**src/rtl/host_uart_rsp_stream_enc.sv**
```systemverilog
// Host-side UART response encoder.
// Latches one response request and streams the framed response byte by byte:
//   [ID][6 x 00][payload, byte 0 first][status][optional XOR checksum]
// Output handshake: a byte moves on any cycle with tx_valid & tx_ready. While
// tx_valid is high and tx_ready is low, tx_data is held unchanged; tx_valid
// never drops until its byte has been accepted.
module host_uart_rsp_stream_enc #(
   parameter int         MAX_PAYLOAD_BYTES = 33,
   parameter bit         CHECKSUM_EN       = 1'b0,
   parameter logic [7:0] ENCRYPT_RSP_ID    = 8'h02,
   parameter logic [7:0] READ_YAW_RSP_ID   = 8'h04,
   parameter logic [7:0] RAW_RSP_ID        = 8'h06
) (
   input  logic                           clk,
   input  logic                           reset,
   input  logic                           start,
   input  logic [15:0]                    cmd_select,
   input  logic                           suc_or_fail_status,
   input  logic [8*MAX_PAYLOAD_BYTES-1:0] input_data,
   input  logic [7:0]                     payload_len,
   output logic [7:0]                     tx_data,
   output logic                           tx_valid,
   input  logic                           tx_ready,
   output logic                           busy,
   output logic                           done,
   output logic                           error,
   output logic [2:0]                     fsm_state
);

   localparam int IW = (MAX_PAYLOAD_BYTES > 1) ? $clog2(MAX_PAYLOAD_BYTES) : 1;

   typedef enum logic [2:0] {
      S_IDLE    = 3'd0,
      S_HDR     = 3'd1,
      S_PAYLOAD = 3'd2,
      S_STATUS  = 3'd3,
      S_CSUM    = 3'd4
   } state_t;

   state_t state_q, state_n;

   // cnt_q is the header byte index in S_HDR and the payload byte index in S_PAYLOAD
   logic [7:0]                              cnt_q, cnt_n;
   logic [7:0]                              len_q, len_n;
   logic [MAX_PAYLOAD_BYTES-1:0][7:0]       data_q, data_n;
   logic [7:0]                              status_q, status_n;
   logic [7:0]                              csum_q, csum_n;
   logic [7:0]                              tx_data_n;
   logic                                    tx_valid_n;
   logic                                    busy_n;
   logic                                    done_n;
   logic                                    error_n;

   logic                                    req_ok;
   logic [7:0]                              req_id;
   logic [7:0]                              req_len;
   logic                                    hs;
   logic [IW-1:0]                           next_idx;

   assign hs        = tx_valid & tx_ready;
   assign next_idx  = IW'(cnt_q + 8'd1);
   assign fsm_state = state_q;

   // Decode the incoming request: response ID, payload length and whether it is legal
   always_comb begin
      req_ok  = 1'b1;
      req_id  = 8'h00;
      req_len = 8'd0;
      case (cmd_select)
         16'h0001: begin
            req_id  = ENCRYPT_RSP_ID;
            req_len = 8'd0;
         end
         16'h0002: begin
            req_id  = READ_YAW_RSP_ID;
            req_len = 8'd4;
         end
         16'h0003: begin
            req_id  = RAW_RSP_ID;
            req_len = payload_len;
            if (int'(payload_len) > MAX_PAYLOAD_BYTES) req_ok = 1'b0;
         end
         default: req_ok = 1'b0;
      endcase
   end

   // Next-state and next-output logic; every byte change happens only on a handshake
   always_comb begin
      state_n    = state_q;
      cnt_n      = cnt_q;
      len_n      = len_q;
      data_n     = data_q;
      status_n   = status_q;
      csum_n     = csum_q;
      tx_data_n  = tx_data;
      tx_valid_n = tx_valid;
      busy_n     = busy;
      done_n     = 1'b0;
      error_n    = 1'b0;

      case (state_q)
         S_IDLE: begin
            if (start) begin
               if (req_ok) begin
                  state_n    = S_HDR;
                  cnt_n      = 8'd0;
                  len_n      = req_len;
                  data_n     = input_data;
                  status_n   = suc_or_fail_status ? 8'h00 : 8'h01;
                  csum_n     = 8'h00;
                  tx_data_n  = req_id;
                  tx_valid_n = 1'b1;
                  busy_n     = 1'b1;
               end else begin
                  error_n = 1'b1;
               end
            end
         end

         S_HDR: begin
            if (hs) begin
               csum_n = csum_q ^ tx_data;
               if (cnt_q == 8'd6) begin
                  cnt_n = 8'd0;
                  if (len_q == 8'd0) begin
                     state_n   = S_STATUS;
                     tx_data_n = status_q;
                  end else begin
                     state_n   = S_PAYLOAD;
                     tx_data_n = data_q[0];
                  end
               end else begin
                  cnt_n     = cnt_q + 8'd1;
                  tx_data_n = 8'h00;
               end
            end
         end

         S_PAYLOAD: begin
            if (hs) begin
               csum_n = csum_q ^ tx_data;
               if (cnt_q == len_q - 8'd1) begin
                  state_n   = S_STATUS;
                  cnt_n     = 8'd0;
                  tx_data_n = status_q;
               end else begin
                  cnt_n     = cnt_q + 8'd1;
                  tx_data_n = data_q[next_idx];
               end
            end
         end

         S_STATUS: begin
            if (hs) begin
               csum_n = csum_q ^ tx_data;
               if (CHECKSUM_EN) begin
                  state_n   = S_CSUM;
                  tx_data_n = csum_q ^ tx_data;
               end else begin
                  state_n    = S_IDLE;
                  tx_data_n  = 8'h00;
                  tx_valid_n = 1'b0;
                  busy_n     = 1'b0;
                  done_n     = 1'b1;
               end
            end
         end

         S_CSUM: begin
            if (hs) begin
               state_n    = S_IDLE;
               csum_n     = 8'h00;
               tx_data_n  = 8'h00;
               tx_valid_n = 1'b0;
               busy_n     = 1'b0;
               done_n     = 1'b1;
            end
         end

         default: begin
            state_n    = S_IDLE;
            tx_data_n  = 8'h00;
            tx_valid_n = 1'b0;
            busy_n     = 1'b0;
         end
      endcase
   end

   // State and output registers; reset aborts any frame immediately
   always_ff @(posedge clk or posedge reset) begin
      if (reset) begin
         state_q  <= S_IDLE;
         cnt_q    <= 8'd0;
         len_q    <= 8'd0;
         data_q   <= '0;
         status_q <= 8'h00;
         csum_q   <= 8'h00;
         tx_data  <= 8'h00;
         tx_valid <= 1'b0;
         busy     <= 1'b0;
         done     <= 1'b0;
         error    <= 1'b0;
      end else begin
         state_q  <= state_n;
         cnt_q    <= cnt_n;
         len_q    <= len_n;
         data_q   <= data_n;
         status_q <= status_n;
         csum_q   <= csum_n;
         tx_data  <= tx_data_n;
         tx_valid <= tx_valid_n;
         busy     <= busy_n;
         done     <= done_n;
         error    <= error_n;
      end
   end

endmodule

```
**config.mk**
```make
export PLATFORM = ihp-sg13g2
export DESIGN_NAME = host_uart_rsp_stream_enc
export DESIGN_NICKNAME = d
export VERILOG_FILES = /design/src/rtl/host_uart_rsp_stream_enc.sv
export SDC_FILE = /design/constraint.sdc
export NUM_CORES = 1
export LEC_CHECK = 0
export ABC_CLOCK_PERIOD_IN_PS = 6000
export BUFFER_PORTS_ARGS = -buffer_cell sg13g2_buf_2
export CAP_MARGIN = 15
export CORE_MARGIN = 17
export CORE_UTILIZATION = 35
export DETAILED_ROUTE_END_ITERATION = 10
export GPL_ROUTABILITY_DRIVEN = 1
export PLACE_DENSITY_LB_ADDON = 0.1
export SLEW_MARGIN = 25
export SYNTH_ARGS = -nofsm -noshare
export SYNTH_HDL_FRONTEND = slang
export SYNTH_SLANG_ARGS = --single-unit
```
**constraint.sdc**
```tcl
create_clock -name clk -period 6 [get_ports clk]
set_input_delay 1.2 -clock clk [delete_from_list [all_inputs] [get_ports clk]]
set_output_delay 1.2 -clock clk [all_outputs]
set_load 0.03 [all_outputs]
```
==> metrics.txt, run 1 <==
area delta synth->final 19.7%; peak supply drop 0.00655 V; final setup vio count 0; Max Fclk 0.323 GHz; crit path launch type input port; initial core utilization 0.358; drt wl/cell 42.1 µm; crit path max fanout 8; max-slew violations 0; final WL 60200 µm; initial DRC count 359; Max Clock Skew 0.0141 ns; Worst slew margin 0.698; Port Buffer Count 306; Arr. time, crit path 3.29 ns; TritonCTS Sinks 294; sequential area share after synthesis 0.565; core area 71300 µm²; total of max-cap violations 0; Die ar. 92300 µm²; post-route setup TNS 0 ns; Final Power 5.57 mW; Syn Area/Cell 25.0 µm²; vias 9199; Netlist Area Pre-Place 25500 µm²; worst skew pair latency 0.32 ns; Cell Count, Final, Fillers Out 1432; Min Hold Slack 0.296 ns; Die Ht 304 µm; dpl hpwl 48700 µm; Synth top area share 0.565; initial antenna violation count 0; RSZ-0062 raised after global routing false; Std-Cell Rows 70; Cells after Synth 1019; DRT Pass-1 Iters 4; net count after synthesis 1312; most common cell in the netlist dfrbpq_1; Overflow after GRT 0; Tcrit/Tclk final 0.516; Power Dens Cells 183 nW/µm²; status finished, final reports clean; Synth area leaders dfrbpq_1, mux2_1, mux4_1; final worst path period need 3.10 ns; number of synthesized register bits 294; Die X 304 µm; post-CTS setup buffers 0; Util after Layout 0.428; Placement Setup Slack 2.55 ns; Required @ worst endpoint 6.19 ns; Main synth FF type dfrbpq_1; Leakage 2760 nW; Bufs on Longest Clock Path 3; DP Area 28500 µm²; nature of the critical path endpoint register; hold_buf cts 0; top cells by count, synth dfrbpq_1, mux2_1, mux4_1; vias in the first global route 10800; n_taps 0; num ports 308; Hold WC Path Type register to register; Hold Violations, Final 0; Worst Max-Slew Pin Slew 0.757 ns; largest net degree at the start of global routing 9; final setup margin 2.90 ns; clock buffer count from CTS 46; Post-CTS Resized 0; WS Path Type input port to register; number of vias per cell 6.42; area leader, netlist dfrbpq_1; Final nets 1723; max-fanout violation count 0; antenna-violating nets left 0; share of layout cells above drive strength 1 0.255; post-synth cell types 38; CTS Root Cell buf_8; first-pass GRT wire length 87200 µm; placed instance count 1382; RD Place Congestion 0.557; H-tree lvl count 3; ANT cells 0; CTS clk-pin slew, worst paths 0.03 ns; CTS tree done; GRT Total Usage 0.0842; number of synthesis warnings 1; Residual DRC 0; Finished Cell Area 30500 µm²
==> critical path, stage by stage <==
cell and delay (ns):
buf_2 0.06, nor4_1 0.21, nand4_1 0.20, or4_1 0.33, buf_1 0.17, buf_1 0.14, buf_1 0.20, buf_1 0.19
buf_1 0.21, buf_1 0.21, mux2_1 0.17
==> metal layers <==
layer,track usage,vias up,wire length [µm]
Metal4,0,2,753
Metal5,0,-,7
Metal3,0.146,72,28900
Metal2,0.195,4262,30600
Metal1,-,4863,-
==> final timing paths <==
kind                                     from     endpoint  slack (ns)  depth (start not counted)
worst min register to register     tx_data[6]   tx_data[6]        0.30                          2
worst max register to register       cnt_q[0]   tx_data[4]        3.50                          8
max in group asynchronous               reset  data_q[117]        3.49                          7
worst min-delay path               tx_data[6]   tx_data[6]        0.30                          2
worst max-delay path            cmd_select[9]  data_q[233]        2.90                         11
min in group asynchronous               reset   data_q[57]        1.36                          3
==> report_power, final <==
part           internal (mW)  total, mW  switching (mW)
Combinational          0.619       1.14           0.520
Clock                   1.08       1.67           0.589
Sequential              2.73       2.77          0.0385
Total                   4.42       5.57            1.15
==> placed cells by master, fill, tap and decap left out, drive strengths merged, types with 5 or more instances in the layout <==
cell type  instances
o21ai             41
dfrbpq           294
nor2              25
a21o               5
a221oi            10
nand2b            12
nor3               8
nand3             19
xnor2              6
and2              14
a22oi             20
nor4               6
buf              490
inv               19
mux2             292
mux4              60
nand2             51
nor2b             13
a21oi             24
==> cell type report <==
class                      count  area [µm²]
timing repair buffer         441        3760
clock inverter                 1        7.26
sequential                   294       14400
multi-input combinational    628       10200
fill                        4113       40800
inverter                      18        99.8
clock buffer                  49        2030
tie                            1        7.26
==> registers in the layout, summed over array words and instances, names as in the netlist <==
register	count
error	1
tx_data	8
status_q	1
len_q	8
busy	1
data_q	264
fsm_state	2
cnt_q	8
done	1
==> logic make-up (layout without fill, tap and decap cells) <==
kind of cell,Yosys count,count (layout),synth area share
AO/OA/AOI/OAI,100,100,0.0403
XOR/XNOR,8,8,0.00456
buffers and inverters,96,509,0.0345
flip-flops,294,294,0.565
multiplexers,352,352,0.298
other,1,1,0.000285
AND/OR/NAND/NOR,168,168,0.0577
Power figures use the tool's default switching activity.
==> run 2: changes to the inputs <==
- ABC_CLOCK_PERIOD_IN_PS: 6000 -> 3000
- clock period: 6 -> 3 ns (I/O delays scaled with it)
==> run 2 against run 1 <==
  * Utilization rose by 0.19 points
  * Worst hold slack improved by 0.0027 ns
  * Die area stayed put
  * Clock-buffer cell count unchanged
  * Largest power group unchanged
  * Final cell count increased by 0.84%
  * Final area increased by 0.45%
==> metrics.txt, run 2 (synthesis results as in run 1) <==
clock buffer count from CTS 46 (unchanged); Die ar. 92300 µm² (unchanged); CTS Root Cell buf_8; Hold Violations, Final 0 (unchanged); initial antenna violation count 0 (unchanged); Final Power 11.2 mW (+100%); n_taps 0 (unchanged); max-fanout violation count 0 (unchanged); H-tree lvl count 3 (unchanged); Die Ht 304 µm (unchanged); final worst path period need 2.18 ns; total of max-cap violations 0 (unchanged); worst-path cell chain nand3_1 > xnor2_1 > buf_2 > buf_2 > mux2_1 > a22oi_1 > nand3_1 > a22oi_1 > a21oi_1; R2R Setup Slk 0.82 ns (-2.68 ns); RSZ-0062 raised after global routing false; Largest register FFs 264 (unchanged); first-pass GRT wire length 89100 µm (+2.1%); final setup vio count 0 (unchanged); Arr. time, crit path 2.37 ns (-0.92 ns); DRT Pass-1 Iters 4 (unchanged); uppermost layer routed Metal4; vias in the first global route 10700 (-0.71%); area delta synth->final 20.2%; ANT cells 0 (unchanged); R2R depth 9 (+1); Top reg by flops data_q; Residual DRC 0 (unchanged); crit path launch type register; Power Dens Cells 365 nW/µm² (+99%); DRT Metal2 WL 32300 µm (+5.6%); most common cell after layout, fill and taps aside buf_2; initial core utilization 0.358 (unchanged); RD Place Congestion 0.557 (+0.14%); largest net degree at the start of global routing 9 (unchanged); worst stage delay on the critical path 0.42 ns (+0.09 ns); Max Clock Skew 0.00938 ns (-0.00468 ns); final WL 62100 µm (+3.1%); nature of the critical path endpoint register; initial DRC count 418 (+16%); final setup margin 0.821 ns (-2.08 ns); TritonCTS Sinks 294 (unchanged); Post-CTS Resized 0 (unchanged); worst skew pair latency 0.31 ns (about the same); Std-Cell Rows 70 (unchanged); post-route setup TNS 0 ns (unchanged); vias 9397 (+2.2%); Bufs on Longest Clock Path 3 (unchanged); Worst slew margin 0.799 (+0.101); Die X 304 µm (unchanged); hold endpoint tx_data[6]; Reg2Reg Launch Point cnt_q[2]; slowest library cell on the worst path xnor2_1; drt wl/cell 43.0 µm (+2.2%); status finished, final reports clean; Placement Setup Slack 0.684 ns (-1.86 ns); crit path max fanout 8 (unchanged); Max Fclk 0.459 GHz; WS Path Type register to register; antenna-violating nets left 0 (unchanged); Tcrit/Tclk final 0.726; Required @ worst endpoint 3.19 ns (-3.00 ns); Worst Path Buf+Inv 2 (-5); peak supply drop 0.00656 V (+0.15%); Hold Startpoint tx_data[6]; Top delay family on crit path buffers and inverters; Worst Max-Slew Pin Slew 0.505 ns (-0.252 ns); CTS clk-pin slew, worst paths 0.03 ns (about the same); WL Metal3 28800 µm (-0.37%); hold path cells 2 (unchanged); share of layout cells above drive strength 1 0.262 (+0.00758); most frequent cells in the layout buf_2, dfrbpq_1, mux2_1; core area 71300 µm² (unchanged); CTS tree done; number of vias per cell 6.51 (+1.3%); dpl hpwl 50300 µm (+3.1%); hold_buf cts 0 (unchanged); max-slew violations 0 (unchanged); Metal4 wire length 1010 µm (+35%); post-CTS setup buffers 0 (unchanged); Port Buffer Count 306 (unchanged); GRT Total Usage 0.0863 (+0.00201); RR Endpoint tx_data[7]; num ports 308 (unchanged); Leakage 2740 nW (-0.67%); Final nets 1735 (+0.70%); Hold WC Path Type register to register; Overflow after GRT 0 (unchanged)
[run 2: through the flow]
stage / hold slack (ns) / util / instance area, µm² / std cells
3_5_place_dp: 0.289 / 0.401 / 28600 / 1394
6_report: 0.299 / 0.430 / 30600 / 1444
2_1_floorplan: 0.272 / - / 25500 / 1019
4_1_cts: 0.297 / 0.430 / 30600 / 1444
3_3_place_gp: 0.287 / 0.401 / 28600 / 1394
5_1_grt: 0.304 / 0.430 / 30600 / 1444
[run 2: per-layer routing]
metal	GRT usage	up-vias
Metal4	0	0
Metal3	0.143	66
Metal5	0	-
Metal2	0.208	4436
Metal1	-	4895
[run 2: how the worst max path moves through the flow]
stage / from / endpoint / slack (ns) / depth (start not counted)
floorplan: reset / busy / 0.91 / 1
global placement: cmd_select[9] / data_q[248] / 0.72 / 9
detailed placement: cmd_select[5] / data_q[192] / 0.68 / 9
CTS: cnt_q[2] / tx_data[7] / 0.80 / 9
global route: cnt_q[2] / tx_data[7] / 0.64 / 9
finish: cnt_q[2] / tx_data[7] / 0.82 / 9
[run 2: report_power, final]
part,internal [mW],switching (mW)
Sequential,5.46,0.0755
Clock,2.15,1.19
Combinational,1.24,1.04
[run 2: cell type report]
class	instances	area, µm²
sequential	294	14400
tie	1	7.26
clock buffer	49	2030
multi-input combinational	628	10200
inverter	18	103
fill	4162	40600
clock inverter	1	7.26
timing repair buffer	453	3890
[run 2: worst min-delay path, stage by stage, from the launching register on]
cell	delay, ns
dfrbpq_1	0.17
inv_1	0.04
a22oi_1	0.05
